The PDK used here is IHP SG13G2 with a modified .lib file: the timing, capacitance and power values were changed, while the .lef, .gds and wire RC files are unchanged. All results below are for the modified .lib, and differ from what the original PDK gives.

==> src/rtl/replicator_stim_sequencer_pkg.sv <==
// Shared encodings and sizes for the Replicator stimulus sequencer and its result store.
// The state values are fixed 3-bit codes so they stay stable in waveforms and debug reads.
package replicator_stim_sequencer_pkg;

    localparam logic [2:0] ST_IDLE      = 3'd0;
    localparam logic [2:0] ST_DRIVE     = 3'd1;
    localparam logic [2:0] ST_SAMPLE    = 3'd2;
    localparam logic [2:0] ST_WAIT_STEP = 3'd3;
    localparam logic [2:0] ST_DONE      = 3'd4;

    localparam int VEC_COUNT = 16;
    localparam int RES_W     = 3;
    localparam int IDX_W     = $clog2(VEC_COUNT);

    typedef enum logic [2:0] {
        IDLE      = ST_IDLE,
        DRIVE     = ST_DRIVE,
        SAMPLE    = ST_SAMPLE,
        WAIT_STEP = ST_WAIT_STEP,
        DONE      = ST_DONE
    } state_t;

endpackage

==> src/rtl/replicator_stim_sequencer_store.sv <==
// 16x3 result register file: one write port, one registered read port, synchronous clear.
// Reads return the pre-write contents when both ports hit the same address in one cycle.
module result_store16x3
    import replicator_stim_sequencer_pkg::*;
(
    input  logic             clk,
    input  logic             rst,
    input  logic             we,
    input  logic [IDX_W-1:0] waddr,
    input  logic [RES_W-1:0] wdata,
    input  logic [IDX_W-1:0] raddr,
    output logic [RES_W-1:0] rdata
);

    logic [RES_W-1:0] mem [VEC_COUNT];

    always_ff @(posedge clk) begin
        if (rst) begin
            for (int i = 0; i < VEC_COUNT; i++) begin
                mem[i] <= '0;
            end
            rdata <= '0;
        end else begin
            if (we) begin
                mem[waddr] <= wdata;
            end
            rdata <= mem[raddr];
        end
    end

endmodule

==> src/rtl/replicator_stim_sequencer.sv <==
// Sweeps the Replicator inputs through all 16 codes, holding each for DWELL+1 cycles,
// and captures {out1,out2,out3} per code into a readable result store.
//
// state     | meaning
// ----------+-----------------------------------------------------------
// IDLE      | after reset, waiting for start
// DRIVE     | current code held on a..d while the dwell counter runs
// SAMPLE    | one cycle: capture outputs, choose next code / pause / finish
// WAIT_STEP | step mode pause after a capture, code held until step
// DONE      | sweep complete, last code held, start begins a new sweep
module replicator_stim_sequencer
    import replicator_stim_sequencer_pkg::*;
#(
    parameter int DWELL   = 50,
    parameter int DWELL_W = 16
) (
    input  logic             clk,
    input  logic             rst,
    input  logic             start,
    input  logic             step_mode,
    input  logic             step,
    input  logic             out1,
    input  logic             out2,
    input  logic             out3,
    output logic             a,
    output logic             b,
    output logic             c,
    output logic             d,
    output logic [IDX_W-1:0] vec_idx,
    output logic             busy,
    output logic             done,
    output logic             sample_valid,
    input  logic [IDX_W-1:0] rd_addr,
    output logic [RES_W-1:0] rd_data
);

    localparam logic [DWELL_W-1:0] DWELL_LAST = DWELL_W'(DWELL - 1);
    localparam logic [IDX_W-1:0]   IDX_LAST   = IDX_W'(VEC_COUNT - 1);

    state_t             state_q, state_d;
    logic [DWELL_W-1:0] cnt_q, cnt_d;
    logic [IDX_W-1:0]   idx_q, idx_d;
    logic               pause_q, pause_d;
    logic               sv_q, sv_d;
    logic               store_we;

    always_ff @(posedge clk) begin
        if (rst) begin
            state_q <= IDLE;
            cnt_q   <= '0;
            idx_q   <= '0;
            pause_q <= 1'b0;
            sv_q    <= 1'b0;
        end else begin
            state_q <= state_d;
            cnt_q   <= cnt_d;
            idx_q   <= idx_d;
            pause_q <= pause_d;
            sv_q    <= sv_d;
        end
    end

    always_comb begin
        state_d  = state_q;
        cnt_d    = cnt_q;
        idx_d    = idx_q;
        pause_d  = pause_q;
        sv_d     = 1'b0;
        store_we = 1'b0;
        unique case (state_q)
            IDLE, DONE: begin
                if (start) begin
                    state_d = DRIVE;
                    idx_d   = '0;
                    cnt_d   = '0;
                end
            end
            DRIVE: begin
                if (cnt_q == DWELL_LAST) begin
                    state_d = SAMPLE;
                    // step_mode is latched here so a change during SAMPLE cannot split the decision
                    pause_d = step_mode;
                end else begin
                    cnt_d = cnt_q + DWELL_W'(1);
                end
            end
            SAMPLE: begin
                store_we = 1'b1;
                sv_d     = 1'b1;
                if (idx_q == IDX_LAST) begin
                    state_d = DONE;
                end else if (pause_q) begin
                    state_d = WAIT_STEP;
                end else begin
                    state_d = DRIVE;
                    idx_d   = idx_q + IDX_W'(1);
                    cnt_d   = '0;
                end
            end
            WAIT_STEP: begin
                if (step) begin
                    state_d = DRIVE;
                    idx_d   = idx_q + IDX_W'(1);
                    cnt_d   = '0;
                end
            end
            default: begin
                state_d = IDLE;
            end
        endcase
    end

    assign {a, b, c, d}  = idx_q;
    assign vec_idx       = idx_q;
    assign busy          = (state_q == DRIVE) || (state_q == SAMPLE) || (state_q == WAIT_STEP);
    assign done          = (state_q == DONE);
    assign sample_valid  = sv_q;

    result_store16x3 u_store (
        .clk   (clk),
        .rst   (rst),
        .we    (store_we),
        .waddr (idx_q),
        .wdata ({out1, out2, out3}),
        .raddr (rd_addr),
        .rdata (rd_data)
    );

endmodule
==> config.mk <==
export PLATFORM = ihp-sg13g2
export DESIGN_NAME = replicator_stim_sequencer
export DESIGN_NICKNAME = d
export VERILOG_FILES = /design/src/rtl/replicator_stim_sequencer_pkg.sv /design/src/rtl/replicator_stim_sequencer_store.sv /design/src/rtl/replicator_stim_sequencer.sv
export SDC_FILE = /design/constraint.sdc
export NUM_CORES = 1
export LEC_CHECK = 0
export BUFFER_PORTS_ARGS = -buffer_cell sg13g2_buf_4
export CELL_PAD_IN_SITES_DETAIL_PLACEMENT = 1
export CELL_PAD_IN_SITES_GLOBAL_PLACEMENT = 2
export CORE_MARGIN = 22
export CORE_UTILIZATION = 40
export CTS_CLUSTER_DIAMETER = 30
export DETAILED_ROUTE_END_ITERATION = 7
export HOLD_SLACK_MARGIN = 0.05
export LIB_FILES = /design/modified/sg13g2_stdcell_typ_1p20V_25C.lib
export PLACE_DENSITY_LB_ADDON = 0.25
export RECOVER_POWER = 100
export SYNTH_ARGS = -nofsm -noshare
export SYNTH_HDL_FRONTEND = slang
export SYNTH_SLANG_ARGS = --single-unit
==> constraint.sdc <==
create_clock -name clk -period 1.2 [get_ports clk]
set_input_delay 0.36 -clock clk [delete_from_list [all_inputs] [get_ports clk]]
set_output_delay 0.36 -clock clk [all_outputs]
set_load 0.1 [all_outputs]
==> ihp-sg13g2_excerpts/config.mk <==
# From ihp-sg13g2/config.mk (excerpt)
# The design's config.mk overrides what is set with ?=.
export DONT_USE_CELLS += \
sg13g2_lgcp_1 \
sg13g2_sighold \
sg13g2_slgcp_1 \
sg13g2_dfrbp_2
export IO_PLACER_V ?= Metal2
export IO_PLACER_H ?= Metal3
export CORE_MARGIN ?= 17.5
export PLACE_DENSITY ?= 0.65
export MIN_ROUTING_LAYER    ?= Metal2
export MAX_ROUTING_LAYER    ?= Metal5
==> ihp-sg13g2_excerpts/tech.lef <==
# From ihp-sg13g2/lef/sg13g2_tech.lef (excerpt)
LAYER Metal2
  TYPE ROUTING ;
  DIRECTION VERTICAL ;
  PITCH 0.48 ;
  WIDTH 0.20 ;
END Metal2
LAYER Metal3
  TYPE ROUTING ;
  DIRECTION HORIZONTAL ;
  PITCH 0.42 ;
  WIDTH 0.20 ;
END Metal3
LAYER Metal4
  TYPE ROUTING ;
  DIRECTION VERTICAL ;
  PITCH 0.48 ;
  WIDTH 0.20 ;
END Metal4
LAYER Metal5
  TYPE ROUTING ;
  DIRECTION HORIZONTAL ;
  PITCH 0.42 ;
  WIDTH 0.20 ;
END Metal5
# From ihp-sg13g2/lef/sg13g2_stdcell.lef (excerpt)
SITE CoreSite
  CLASS CORE ;
  SIZE 0.48 BY 3.78 ;
END CoreSite
==> ihp-sg13g2_excerpts/setRC.tcl <==
# From ihp-sg13g2/setRC.tcl (excerpt)
# Resistance in kohm and capacitance in pF, per um of wire. Final timing uses extracted values instead.
set_layer_rc -layer Metal2 -resistance 2.53519E-03 -capacitance 1.69121E-04
set_layer_rc -layer Metal3 -resistance 1.54329E-03 -capacitance 1.82832E-04
set_layer_rc -layer Metal4 -resistance 6.31424E-04 -capacitance 1.66454E-04
set_layer_rc -layer Metal5 -resistance 6.84051E-04 -capacitance 8.57431E-05
set_wire_rc -signal -resistance 2.07259E-03 -capacitance 1.73072E-04
set_wire_rc -clock -resistance 2.48603E-03 -capacitance 1.44812E-04
==> ihp-sg13g2_excerpts/modified/cells.lib <==
/* modified .lib (not the original values) */
/* Excerpt of the modified library that the flow read. It holds, for a selection of cell families,
   the type with the most total area after synthesis. Some cells of the worst setup path after
   synthesis are included. Some of that path's arcs have their delay table, with only the index
   points near the path's slews and loads. Of an arc's conditions, only those that set its delay on
   the path are kept. The other tables are samples, cut to their first index points. Everything else
   is left out. */
/* /design/modified/sg13g2_stdcell_typ_1p20V_25C.lib (modified) */
library (sg13g2_stdcell_typ_1p20V_25C) {
  delay_model : table_lookup;
  capacitive_load_unit (1,pf);
  leakage_power_unit : "1pW";
  time_unit : "1ns";
  voltage_unit : "1V";
  nom_voltage : 1.2;
  power_lut_template (POWER_7x7ds1) {
    variable_1 : input_transition_time;
    variable_2 : total_output_net_capacitance;
  }
  lu_table_template (TIMING_DELAY_7x7ds1) {
    variable_1 : input_net_transition;
    variable_2 : total_output_net_capacitance;
  }
  power_lut_template (passive_POWER_7x1ds1) {
    variable_1 : input_transition_time;
  }
  cell (sg13g2_a21oi_1) {
    area : 9.072;
    cell_leakage_power : 64.1071;
    pin (Y) {
      direction : "output";
      function : "!((A1*A2)+B1)";
    }
    pin (A1) {
      direction : "input";
      capacitance : 0.0020796;
      rise_capacitance : 0.00206028;
      fall_capacitance : 0.00209892;
    }
    pin (A2) {
      direction : "input";
      capacitance : 0.00210415;
      rise_capacitance : 0.00213612;
      fall_capacitance : 0.00207218;
    }
    pin (B1) {
      direction : "input";
      capacitance : 0.00198602;
      rise_capacitance : 0.00203467;
      fall_capacitance : 0.00193738;
    }
  }
  cell (sg13g2_a221oi_1) {
    area : 14.5152;
    pin (Y) {
      direction : "output";
      function : "!((A1*A2)+(B1*B2)+C1)";
      timing () {
        related_pin : "B1";
        timing_sense : negative_unate;
        timing_type : combinational;
        when : "(A1 * !A2 * B2 * !C1)";
        cell_rise (TIMING_DELAY_7x7ds1) {
          index_1 ("0.0186, 0.0966");
          index_2 ("0.001, 0.0234");
          values ( \
            "0.0849377, 0.263646", \
            "0.108673, 0.290096" \
          );
        }
      }
    }
    pin (A1) {
      direction : "input";
      capacitance : 0.00204692;
      rise_capacitance : 0.00202946;
      fall_capacitance : 0.00206438;
    }
    pin (A2) {
      direction : "input";
      capacitance : 0.0020717;
      rise_capacitance : 0.00210502;
      fall_capacitance : 0.00203839;
    }
    pin (B1) {
      direction : "input";
      capacitance : 0.00201793;
      rise_capacitance : 0.00201218;
      fall_capacitance : 0.00202367;
    }
    pin (B2) {
      direction : "input";
      capacitance : 0.00208421;
      rise_capacitance : 0.00212882;
      fall_capacitance : 0.0020396;
    }
    pin (C1) {
      direction : "input";
      capacitance : 0.00197057;
      rise_capacitance : 0.00202403;
      fall_capacitance : 0.00191712;
    }
  }
  cell (sg13g2_and2_1) {
    area : 9.072;
    cell_leakage_power : 60.5484;
    pin (X) {
      direction : "output";
      function : "(A*B)";
      timing () {
        related_pin : "A";
        timing_sense : positive_unate;
        timing_type : combinational;
        cell_rise (TIMING_DELAY_7x7ds1) {
          index_1 ("0.0186, 0.0966");
          index_2 ("0.001, 0.0234, 0.039");
          values ( \
            "0.0609937, 0.124275, 0.164482", \
            "0.0906082, 0.154785, 0.194922" \
          );
        }
      }
    }
    pin (A) {
      direction : "input";
      capacitance : 0.0022883;
      rise_capacitance : 0.00228993;
      fall_capacitance : 0.00228667;
    }
    pin (B) {
      direction : "input";
      capacitance : 0.00228251;
      rise_capacitance : 0.00233055;
      fall_capacitance : 0.00223447;
    }
  }
  cell (sg13g2_buf_4) {
    area : 14.5152;
    pin (X) {
      direction : "output";
      function : "A";
      timing () {
        related_pin : "A";
        timing_sense : positive_unate;
        timing_type : combinational;
        cell_fall (TIMING_DELAY_7x7ds1) {
          index_1 ("0.0186, 0.0966, 0.174");
          index_2 ("0.001, 0.0936");
          values ( \
            "0.0674402, 0.136778", \
            "0.107833, 0.178259", \
            "0.134487, 0.207167" \
          );
        }
      }
    }
    pin (A) {
      direction : "input";
      capacitance : 0.00270257;
      rise_capacitance : 0.00281722;
      fall_capacitance : 0.00258793;
    }
  }
  cell (sg13g2_buf_8) {
    area : 23.5872;
    cell_leakage_power : 415.614;
    pin (X) {
      direction : "output";
      function : "A";
    }
    pin (A) {
      direction : "input";
      capacitance : 0.00625302;
      rise_capacitance : 0.00635746;
      fall_capacitance : 0.00614859;
    }
  }
  cell (sg13g2_dfrbpq_1) {
    area : 48.9888;
    cell_leakage_power : 311.415;
    pin (Q) {
      direction : "output";
      function : "IQ";
      timing () {
        related_pin : "CLK";
        timing_sense : non_unate;
        timing_type : rising_edge;
        cell_rise (TIMING_DELAY_7x7ds1) {
          index_1 ("0.0186, 0.0966");
          index_2 ("0.0648, 0.108, 0.18");
          values ( \
            "0.269394, 0.365027, 0.524369", \
            "0.299717, 0.395414, 0.554857" \
          );
        }
      }
    }
    pin (CLK) {
      direction : "input";
      capacitance : 0.00254811;
      rise_capacitance : 0.0027318;
      fall_capacitance : 0.00233379;
      internal_power () {
        rise_power (passive_POWER_7x1ds1) {
          index_1 ("0.0186, 0.0966");
          values ( \
            "0.0203261, 0.0196153" \
          );
        }
      }
    }
    pin (D) {
      direction : "input";
      capacitance : 0.00130605;
      rise_capacitance : 0.00129677;
      fall_capacitance : 0.00131534;
    }
    pin (RESET_B) {
      direction : "input";
      capacitance : 0.00467973;
      rise_capacitance : 0.00468886;
      fall_capacitance : 0.00467211;
    }
    ff (IQ,IQN) {
      clear : "RESET_B'";
      clocked_on : "CLK";
      next_state : "D";
    }
  }
  cell (sg13g2_inv_1) {
    area : 5.4432;
    cell_leakage_power : 31.5016;
    pin (Y) {
      direction : "output";
      function : "!(A)";
      timing () {
        related_pin : "A";
        timing_sense : negative_unate;
        timing_type : combinational;
        cell_rise (TIMING_DELAY_7x7ds1) {
          index_1 ("0.0186, 0.0966, 0.174");
          index_2 ("0.001, 0.0234");
          values ( \
            "0.0166574, 0.0687665", \
            "0.0322651, 0.103177", \
            "0.040062, 0.130434" \
          );
        }
      }
    }
    pin (A) {
      direction : "input";
      capacitance : 0.00223661;
      rise_capacitance : 0.00227698;
      fall_capacitance : 0.00219625;
    }
  }
  cell (sg13g2_mux2_1) {
    area : 18.144;
    cell_leakage_power : 142.877;
    pin (X) {
      direction : "output";
      function : "(!S*A0)+(S*A1)";
      timing () {
        related_pin : "A0";
        timing_sense : positive_unate;
        timing_type : combinational;
        cell_rise (TIMING_DELAY_7x7ds1) {
          index_1 ("0.0186, 0.0966, 0.174");
          index_2 ("0.001, 0.0234, 0.039");
          values ( \
            "0.0567666, 0.107509, 0.139404", \
            "0.0822841, 0.133266, 0.16523", \
            "0.0996486, 0.151272, 0.183339" \
          );
        }
      }
      internal_power () {
        related_pin : "S";
        rise_power (POWER_7x7ds1) {
          index_1 ("0.0186, 0.0966, 0.174");
          index_2 ("0.001, 0.0234, 0.039");
          values ( \
            "0.011709, 0.0122, 0.0122355", \
            "0.0115912, 0.0120573, 0.0121326", \
            "0.011551, 0.0119257, 0.0120052" \
          );
        }
      }
    }
    pin (A0) {
      direction : "input";
      capacitance : 0.00236347;
      rise_capacitance : 0.00239956;
      fall_capacitance : 0.00232737;
    }
    pin (A1) {
      direction : "input";
      capacitance : 0.00245192;
      rise_capacitance : 0.00248787;
      fall_capacitance : 0.00241597;
    }
    pin (S) {
      direction : "input";
      capacitance : 0.00429276;
      rise_capacitance : 0.0043321;
      fall_capacitance : 0.00425343;
    }
  }
  cell (sg13g2_nand2_1) {
    area : 7.2576;
    cell_leakage_power : 38.9979;
    pin (Y) {
      direction : "output";
      function : "!(A*B)";
    }
    pin (A) {
      direction : "input";
      capacitance : 0.00213559;
      rise_capacitance : 0.00216645;
      fall_capacitance : 0.00210472;
    }
    pin (B) {
      direction : "input";
      capacitance : 0.00220381;
      rise_capacitance : 0.00229106;
      fall_capacitance : 0.00211655;
    }
  }
  cell (sg13g2_nand4_1) {
    area : 10.8864;
    pin (Y) {
      direction : "output";
      function : "!(A*B*C*D)";
      timing () {
        related_pin : "B";
        timing_sense : negative_unate;
        timing_type : combinational;
        cell_fall (TIMING_DELAY_7x7ds1) {
          index_1 ("0.0186, 0.0966, 0.174");
          index_2 ("0.001, 0.0234");
          values ( \
            "0.0655253, 0.229262", \
            "0.0893361, 0.258727", \
            "0.106293, 0.286667" \
          );
        }
      }
    }
    pin (A) {
      direction : "input";
      capacitance : 0.00212456;
      rise_capacitance : 0.00214783;
      fall_capacitance : 0.00210129;
    }
    pin (B) {
      direction : "input";
      capacitance : 0.00222765;
      rise_capacitance : 0.00229917;
      fall_capacitance : 0.00215613;
    }
    pin (C) {
      direction : "input";
      capacitance : 0.00224151;
      rise_capacitance : 0.00232243;
      fall_capacitance : 0.00216059;
    }
    pin (D) {
      direction : "input";
      capacitance : 0.00221951;
      rise_capacitance : 0.00230974;
      fall_capacitance : 0.00212929;
    }
  }
  cell (sg13g2_nor2_1) {
    area : 7.2576;
    pin (Y) {
      direction : "output";
      function : "!(A+B)";
      timing () {
        related_pin : "B";
        timing_sense : negative_unate;
        timing_type : combinational;
        cell_rise (TIMING_DELAY_7x7ds1) {
          index_1 ("0.0186, 0.0966");
          index_2 ("0.001, 0.0234");
          values ( \
            "0.0301271, 0.142701", \
            "0.0495706, 0.17271" \
          );
        }
      }
    }
    pin (A) {
      direction : "input";
      capacitance : 0.00301027;
      rise_capacitance : 0.00298206;
      fall_capacitance : 0.00303849;
    }
    pin (B) {
      direction : "input";
      capacitance : 0.00288987;
      rise_capacitance : 0.00296284;
      fall_capacitance : 0.00281689;
    }
  }
  cell (sg13g2_nor2b_1) {
    area : 9.072;
    cell_leakage_power : 110.719;
    pin (Y) {
      direction : "output";
      function : "!(A+!B_N)";
      internal_power () {
        related_pin : "B_N";
        rise_power (POWER_7x7ds1) {
          index_1 ("0.0186, 0.0966");
          index_2 ("0.001, 0.0234");
          values ( \
            "0.0049334, 0.00512252", \
            "0.00482075, 0.00506282" \
          );
        }
      }
    }
    pin (A) {
      direction : "input";
      capacitance : 0.00289425;
      rise_capacitance : 0.00296741;
      fall_capacitance : 0.00282108;
    }
    pin (B_N) {
      direction : "input";
      capacitance : 0.00224327;
      rise_capacitance : 0.00227317;
      fall_capacitance : 0.00221338;
    }
  }
  cell (sg13g2_o21ai_1) {
    area : 9.072;
    cell_leakage_power : 93.7136;
    pin (Y) {
      direction : "output";
      function : "!((A1+A2)*B1)";
      timing () {
        related_pin : "A1";
        timing_sense : negative_unate;
        timing_type : combinational;
        cell_rise (TIMING_DELAY_7x7ds1) {
          index_1 ("0.0186, 0.0966, 0.174");
          index_2 ("0.001, 0.0234, 0.039");
          values ( \
            "0.0795414, 0.266116, 0.393871", \
            "0.113464, 0.304678, 0.43277", \
            "0.135522, 0.33768, 0.466241" \
          );
        }
      }
    }
    pin (A1) {
      direction : "input";
      capacitance : 0.00225894;
      rise_capacitance : 0.002321;
      fall_capacitance : 0.00219688;
    }
    pin (A2) {
      direction : "input";
      capacitance : 0.0022382;
      rise_capacitance : 0.00236345;
      fall_capacitance : 0.00211295;
    }
    pin (B1) {
      direction : "input";
      capacitance : 0.00215045;
      rise_capacitance : 0.00221075;
      fall_capacitance : 0.00209016;
    }
  }
  cell (sg13g2_or3_1) {
    area : 12.7008;
    cell_leakage_power : 71.9346;
    pin (X) {
      direction : "output";
      function : "(A+B+C)";
      timing () {
        related_pin : "A";
        timing_sense : positive_unate;
        timing_type : combinational;
        cell_rise (TIMING_DELAY_7x7ds1) {
          index_1 ("0.0186, 0.0966, 0.174");
          index_2 ("0.001, 0.0234");
          values ( \
            "0.0438984, 0.089894", \
            "0.0717006, 0.117964", \
            "0.0906025, 0.137609" \
          );
        }
      }
    }
    pin (A) {
      direction : "input";
      capacitance : 0.00249046;
      rise_capacitance : 0.00250062;
      fall_capacitance : 0.00248031;
    }
    pin (B) {
      direction : "input";
      capacitance : 0.00242652;
      rise_capacitance : 0.0024618;
      fall_capacitance : 0.00239124;
    }
    pin (C) {
      direction : "input";
      capacitance : 0.00230696;
      rise_capacitance : 0.00239941;
      fall_capacitance : 0.00221451;
    }
  }
  cell (sg13g2_tiehi) {
    area : 7.2576;
    cell_leakage_power : 26.1297;
    pin (L_HI) {
      direction : "output";
      function : "1";
    }
  }
  cell (sg13g2_xnor2_1) {
    area : 14.5152;
    cell_leakage_power : 153.866;
    pin (Y) {
      direction : "output";
      function : "!(A^B)";
      timing () {
        related_pin : "B";
        timing_sense : positive_unate;
        timing_type : combinational;
        when : "A";
        cell_fall (TIMING_DELAY_7x7ds1) {
          index_1 ("0.0186, 0.0966");
          index_2 ("0.001, 0.0234");
          values ( \
            "0.0705011, 0.159926", \
            "0.101879, 0.193669" \
          );
        }
      }
    }
    pin (A) {
      direction : "input";
      capacitance : 0.00387904;
      rise_capacitance : 0.00390194;
      fall_capacitance : 0.00385613;
    }
    pin (B) {
      direction : "input";
      capacitance : 0.00351093;
      rise_capacitance : 0.00352563;
      fall_capacitance : 0.00349624;
    }
  }
}
Results with the modified .lib:
Cells and area after synthesis, for the excerpt's cell types

Instances and area:

| cell             | count | area of all instances (sq um) |
|---|---|---|
| dfrbpq_1         | 76    | 3723.1 |
| mux2_1           | 47    | 852.8 |
| nor2b_1          | 53    | 480.8 |
| buf_8            | 10    | 235.9 |
| xnor2_1          | 13    | 188.7 |
| nor2_1           | 24    | 174.2 |
| nand2_1          | 14    | 101.6 |
| and2_1           | 10    | 90.7 |
| buf_4            | 6     | 87.1 |
| a21oi_1          | 8     | 72.6 |
| nand4_1          | 5     | 54.4 |
| o21ai_1          | 6     | 54.4 |
| inv_1            | 8     | 43.5 |
| or3_1            | 3     | 38.1 |
| a221oi_1         | 2     | 29.0 |
| tiehi            | 1     | 7.3 |
| other types (21) | 115   | 1758.1 |
| total            | 401   | 7992.4 |

Cell delays on the worst setup path before layout

OpenSTA, ideal clock, no wires.

Path kind: register -> register
Clock arrival at the launching flip-flop: 0.0000 ns

Arcs:

| cell     | arc    | edges      | slew at the input (ns) | fanout | output load (pF) | arc delay (ns) | arrival at the output (ns) |
|---|---|---|---|---|---|---|---|
| dfrbpq_1 | CLK->Q | rise->rise | 0.0000                 | 3      | 0.1143           | 0.3718         | 0.3718 |
| buf_16   | A->X   | rise->rise | 0.3742                 | 10     | 0.0283           | 0.1799         | 0.5517 |
| nand4_1  | B->Y   | rise->fall | 0.0405                 | 1      | 0.0026           | 0.0839         | 0.6357 |
| buf_4    | A->X   | fall->fall | 0.0910                 | 7      | 0.0164           | 0.1166         | 0.7523 |
| a221oi_1 | B1->Y  | fall->rise | 0.0323                 | 1      | 0.0064           | 0.1320         | 0.8843 |
| buf_8    | A->X   | rise->rise | 0.1320                 | 3      | 0.0208           | 0.1219         | 1.0062 |
| buf_16   | A->X   | rise->rise | 0.0316                 | 10     | 0.0566           | 0.0791         | 1.0853 |
| nor4_2   | B->Y   | rise->fall | 0.0308                 | 1      | 0.0035           | 0.0311         | 1.1164 |
| xnor2_1  | B->Y   | fall->fall | 0.0257                 | 1      | 0.0028           | 0.0806         | 1.1970 |
| nor2_1   | B->Y   | fall->rise | 0.0390                 | 1      | 0.0013           | 0.0368         | 1.2338 |

Arrival: 1.2338 ns
Data required time: 1.1052 ns
Path slack: -0.1286 ns

Results with the modified .lib:
==> run metrics <==
Startpoint Class=register; RSZ-0062 raised after global routing=yes; max cap viols=0; min-delay src=rst; CP max-delay cell=dfrbpq_2; Tcrit/Tclk final=0.9259; post-route antenna net violation count=0; max incr delay on CP=0.17 ns; GP Congestion=0.4747; #FFs+latches synth=76; worst path required time=0.84 ns; Residual DRC=0; Critical Path Sink Type=output pin; CTS Buf Count=17; crit-path max FO=8; Clock Skews=0.009453 ns; max-fanout violation count=1; Post-Route WL=14490 um; wire length on Metal4=152 um; Tap Count=0; power per cell area=1098 nW/um2; CP cell instances=nor2_2 -> and2_1 -> buf_8; WHS Path Cells=2; global-route wire length before repair=23010 um; Max Slew Vio Count=0; initial core utilization=0.4049; failing checks=max-fanout violations; drt pass-1 iters=4; setup total negative slack=0 ns; Slew HR=0.8850; area grow syn2layout=19.14%; Metal3 Wirelength=6362 um; Port Buffers=25; # IOs=26; drt wl/cell=27.09 um; die width=185.4 um; routed vias/inst=5.673; Worst R2R End=cnt_q[12]; Metal2 WL=7977 um; crit path kind=register to output pin; initial antenna violation count=0; Placeable Area=19740 um2; dpl cell area=8640 um2; placed cell count=503; Placement Rows=37; Skew-Pair Late Insertion Delay=0.29 ns; YS warnings=1; ANT cells=0; Hold Buf Count CTS=0; hold path endpoint=vec_idx[2]; Reg2Reg Setup Slack=0.12 ns; Via Count=3035; Reg clk slew, reported paths=0.03 ns; gr ovfl total=0; vias in the first global route=3413; share of layout cells above drive strength 1=0.1514; cell area after synthesis=7992 um2; DR iter-0 viols=116; die height=185.4 um; Clock Path Buffers=2; synth top area cells=dfrbpq_1, mux2_1, mux4_1; CTS tree=done; fmax=900.0 MHz; min Tclk post-route=1.111 ns; final setup vio count=0; register area share after synthesis=0.4658; worst r2r src=vec_idx[3]; synth cell count leaders=dfrbpq_1, nor2b_1, mux2_1, nor2_1, buf_1; average size of a mapped cell=19.93 um2; top-count cell post-synth=dfrbpq_1; Finished Cell Area=9522 um2; status=finished, violations left; Reg2Reg Depth=7; Tot GR Track Use=0.06048; nets=534; largest net degree at the start of global routing=17; DPL Wire Length=11090 um; post-route insts no fill=535; Leak=312.8 nW; Tot Pwr=0.01046 W; Worst Hold Class=input port to register; leading area contributor after synthesis=dfrbpq_1; layout filler cell count=1284; Die ar.=34360 um2; Fin. Hold Viols=0; H-tree lvl count=4; CTS root buf=buf_8; post-synth top area share=0.4658; Most used DFF post-synth=dfrbpq_1; clk sinks=76; slew at the pin with the worst max-slew slack=0.2885 ns; worst vdd ir=0.009343 V; Syn Inst Count=401; post-synth cell types=37; CP arrival=0.75 ns
## where the power goes
| part | switching, W | internal, W | total, W |
|---|---|---|---|
| clock | 0.000806 | 0.00278 | 0.00359 |
| combinational | 0.000244 | 0.000232 | 0.000476 |
| sequential | 0.0000138 | 0.00638 | 0.00639 |
| total | 0.00106 | 0.00939 | 0.0105 |
## cells in the final DEF, fill, tap and decap left out, types with 16 or more instances in the layout
| cell type | netlist | final |
|---|---|---|
| nor2_1 | 24 | 23 |
| buf_1 | 22 | 46 |
| dfrbpq_1 | 76 | 72 |
| buf_16 | 2 | 16 |
| mux2_1 | 47 | 47 |
| buf_4 | 6 | 18 |
| nand2_1 | 14 | 23 |
| nor2b_1 | 53 | 53 |
| tiehi | 1 | 76 |
| buf_2 | 9 | 20 |
## per-layer routing
metal,track usage,share of wire,up-vias
Metal4,0.001863,0.010,0
Metal5,0,0,-
Metal1,-,-,1621
Metal2,0.1530,0.55,1396
Metal3,0.09417,0.44,18
## state kept, by name, indices dropped and copies added, names as in the netlist
register	cells
vec_idx	4
u_store.mem	48
u_store.rdata	3
cnt_q	16
state_q	3
sample_valid	1
pause_q	1
## through the flow
step / setup slack (ns) / utilization / hold WS (ns)
6_report: 0.08890 / 0.4824 / 0.2353
5_1_grt: -0.01431 / 0.4824 / 0.2192
4_1_cts: -0.03153 / 0.4834 / 0.2385
2_1_floorplan: 0.001422 / - / 0.2240
3_3_place_gp: -0.01013 / 0.4378 / 0.2388
3_5_place_dp: -0.03109 / 0.4378 / 0.2406
## cell families after synthesis
logic type | share of synthesized area
simple gates | 0.2134
flops | 0.4658
mux | 0.1782
buf+inv | 0.08740
compound gates | 0.03064
xor+xnor | 0.02361
other cells | 0.0009081
## timing repair
| action | in CTS | in global routing |
|---|---|---|
| hold endpoints to repair | 0 | 0 |
| resized for setup | 2 | 17 |
| pin swaps | 0 | 1 |
| setup endpoints to repair | 7 | 24 |
| setup buffers | 0 | 0 |
## worst max path at each step
stage | startpoint | end | slack, ns | cells after the start
final | state_q[0] | done | 0.09 | 3
after global routing | vec_idx[3] | cnt_q[5] | -0.01 | 7
after CTS | vec_idx[1] | c | -0.03 | 2
after detailed placement | step | cnt_q[5] | -0.03 | 7
after global placement | step | cnt_q[1] | -0.01 | 7
after floorplan | vec_idx[1] | cnt_q[9] | 0.001 | 8
## worst max-delay path: cells and delay by family, from the launching register on
family / cells / cell delay (ns)
and+or+nand+nor: 2 / 0.18
DFF: 1 / 0.17
buffers and inverters: 1 / 0.12
## cell type report
| type | instances | area [um2] | area share |
|---|---|---|---|
| flip-flops and latches | 76 | 3730 | 0.3918 |
| multi-input cells | 267 | 3505 | 0.3681 |
| inverters | 8 | 43.55 | 0.004573 |
| clock buffers | 32 | 887.2 | 0.09318 |
| repair buffers | 76 | 803.8 | 0.08441 |
| tie cells | 76 | 551.6 | 0.05793 |
(Power assumes the default switching activity.)
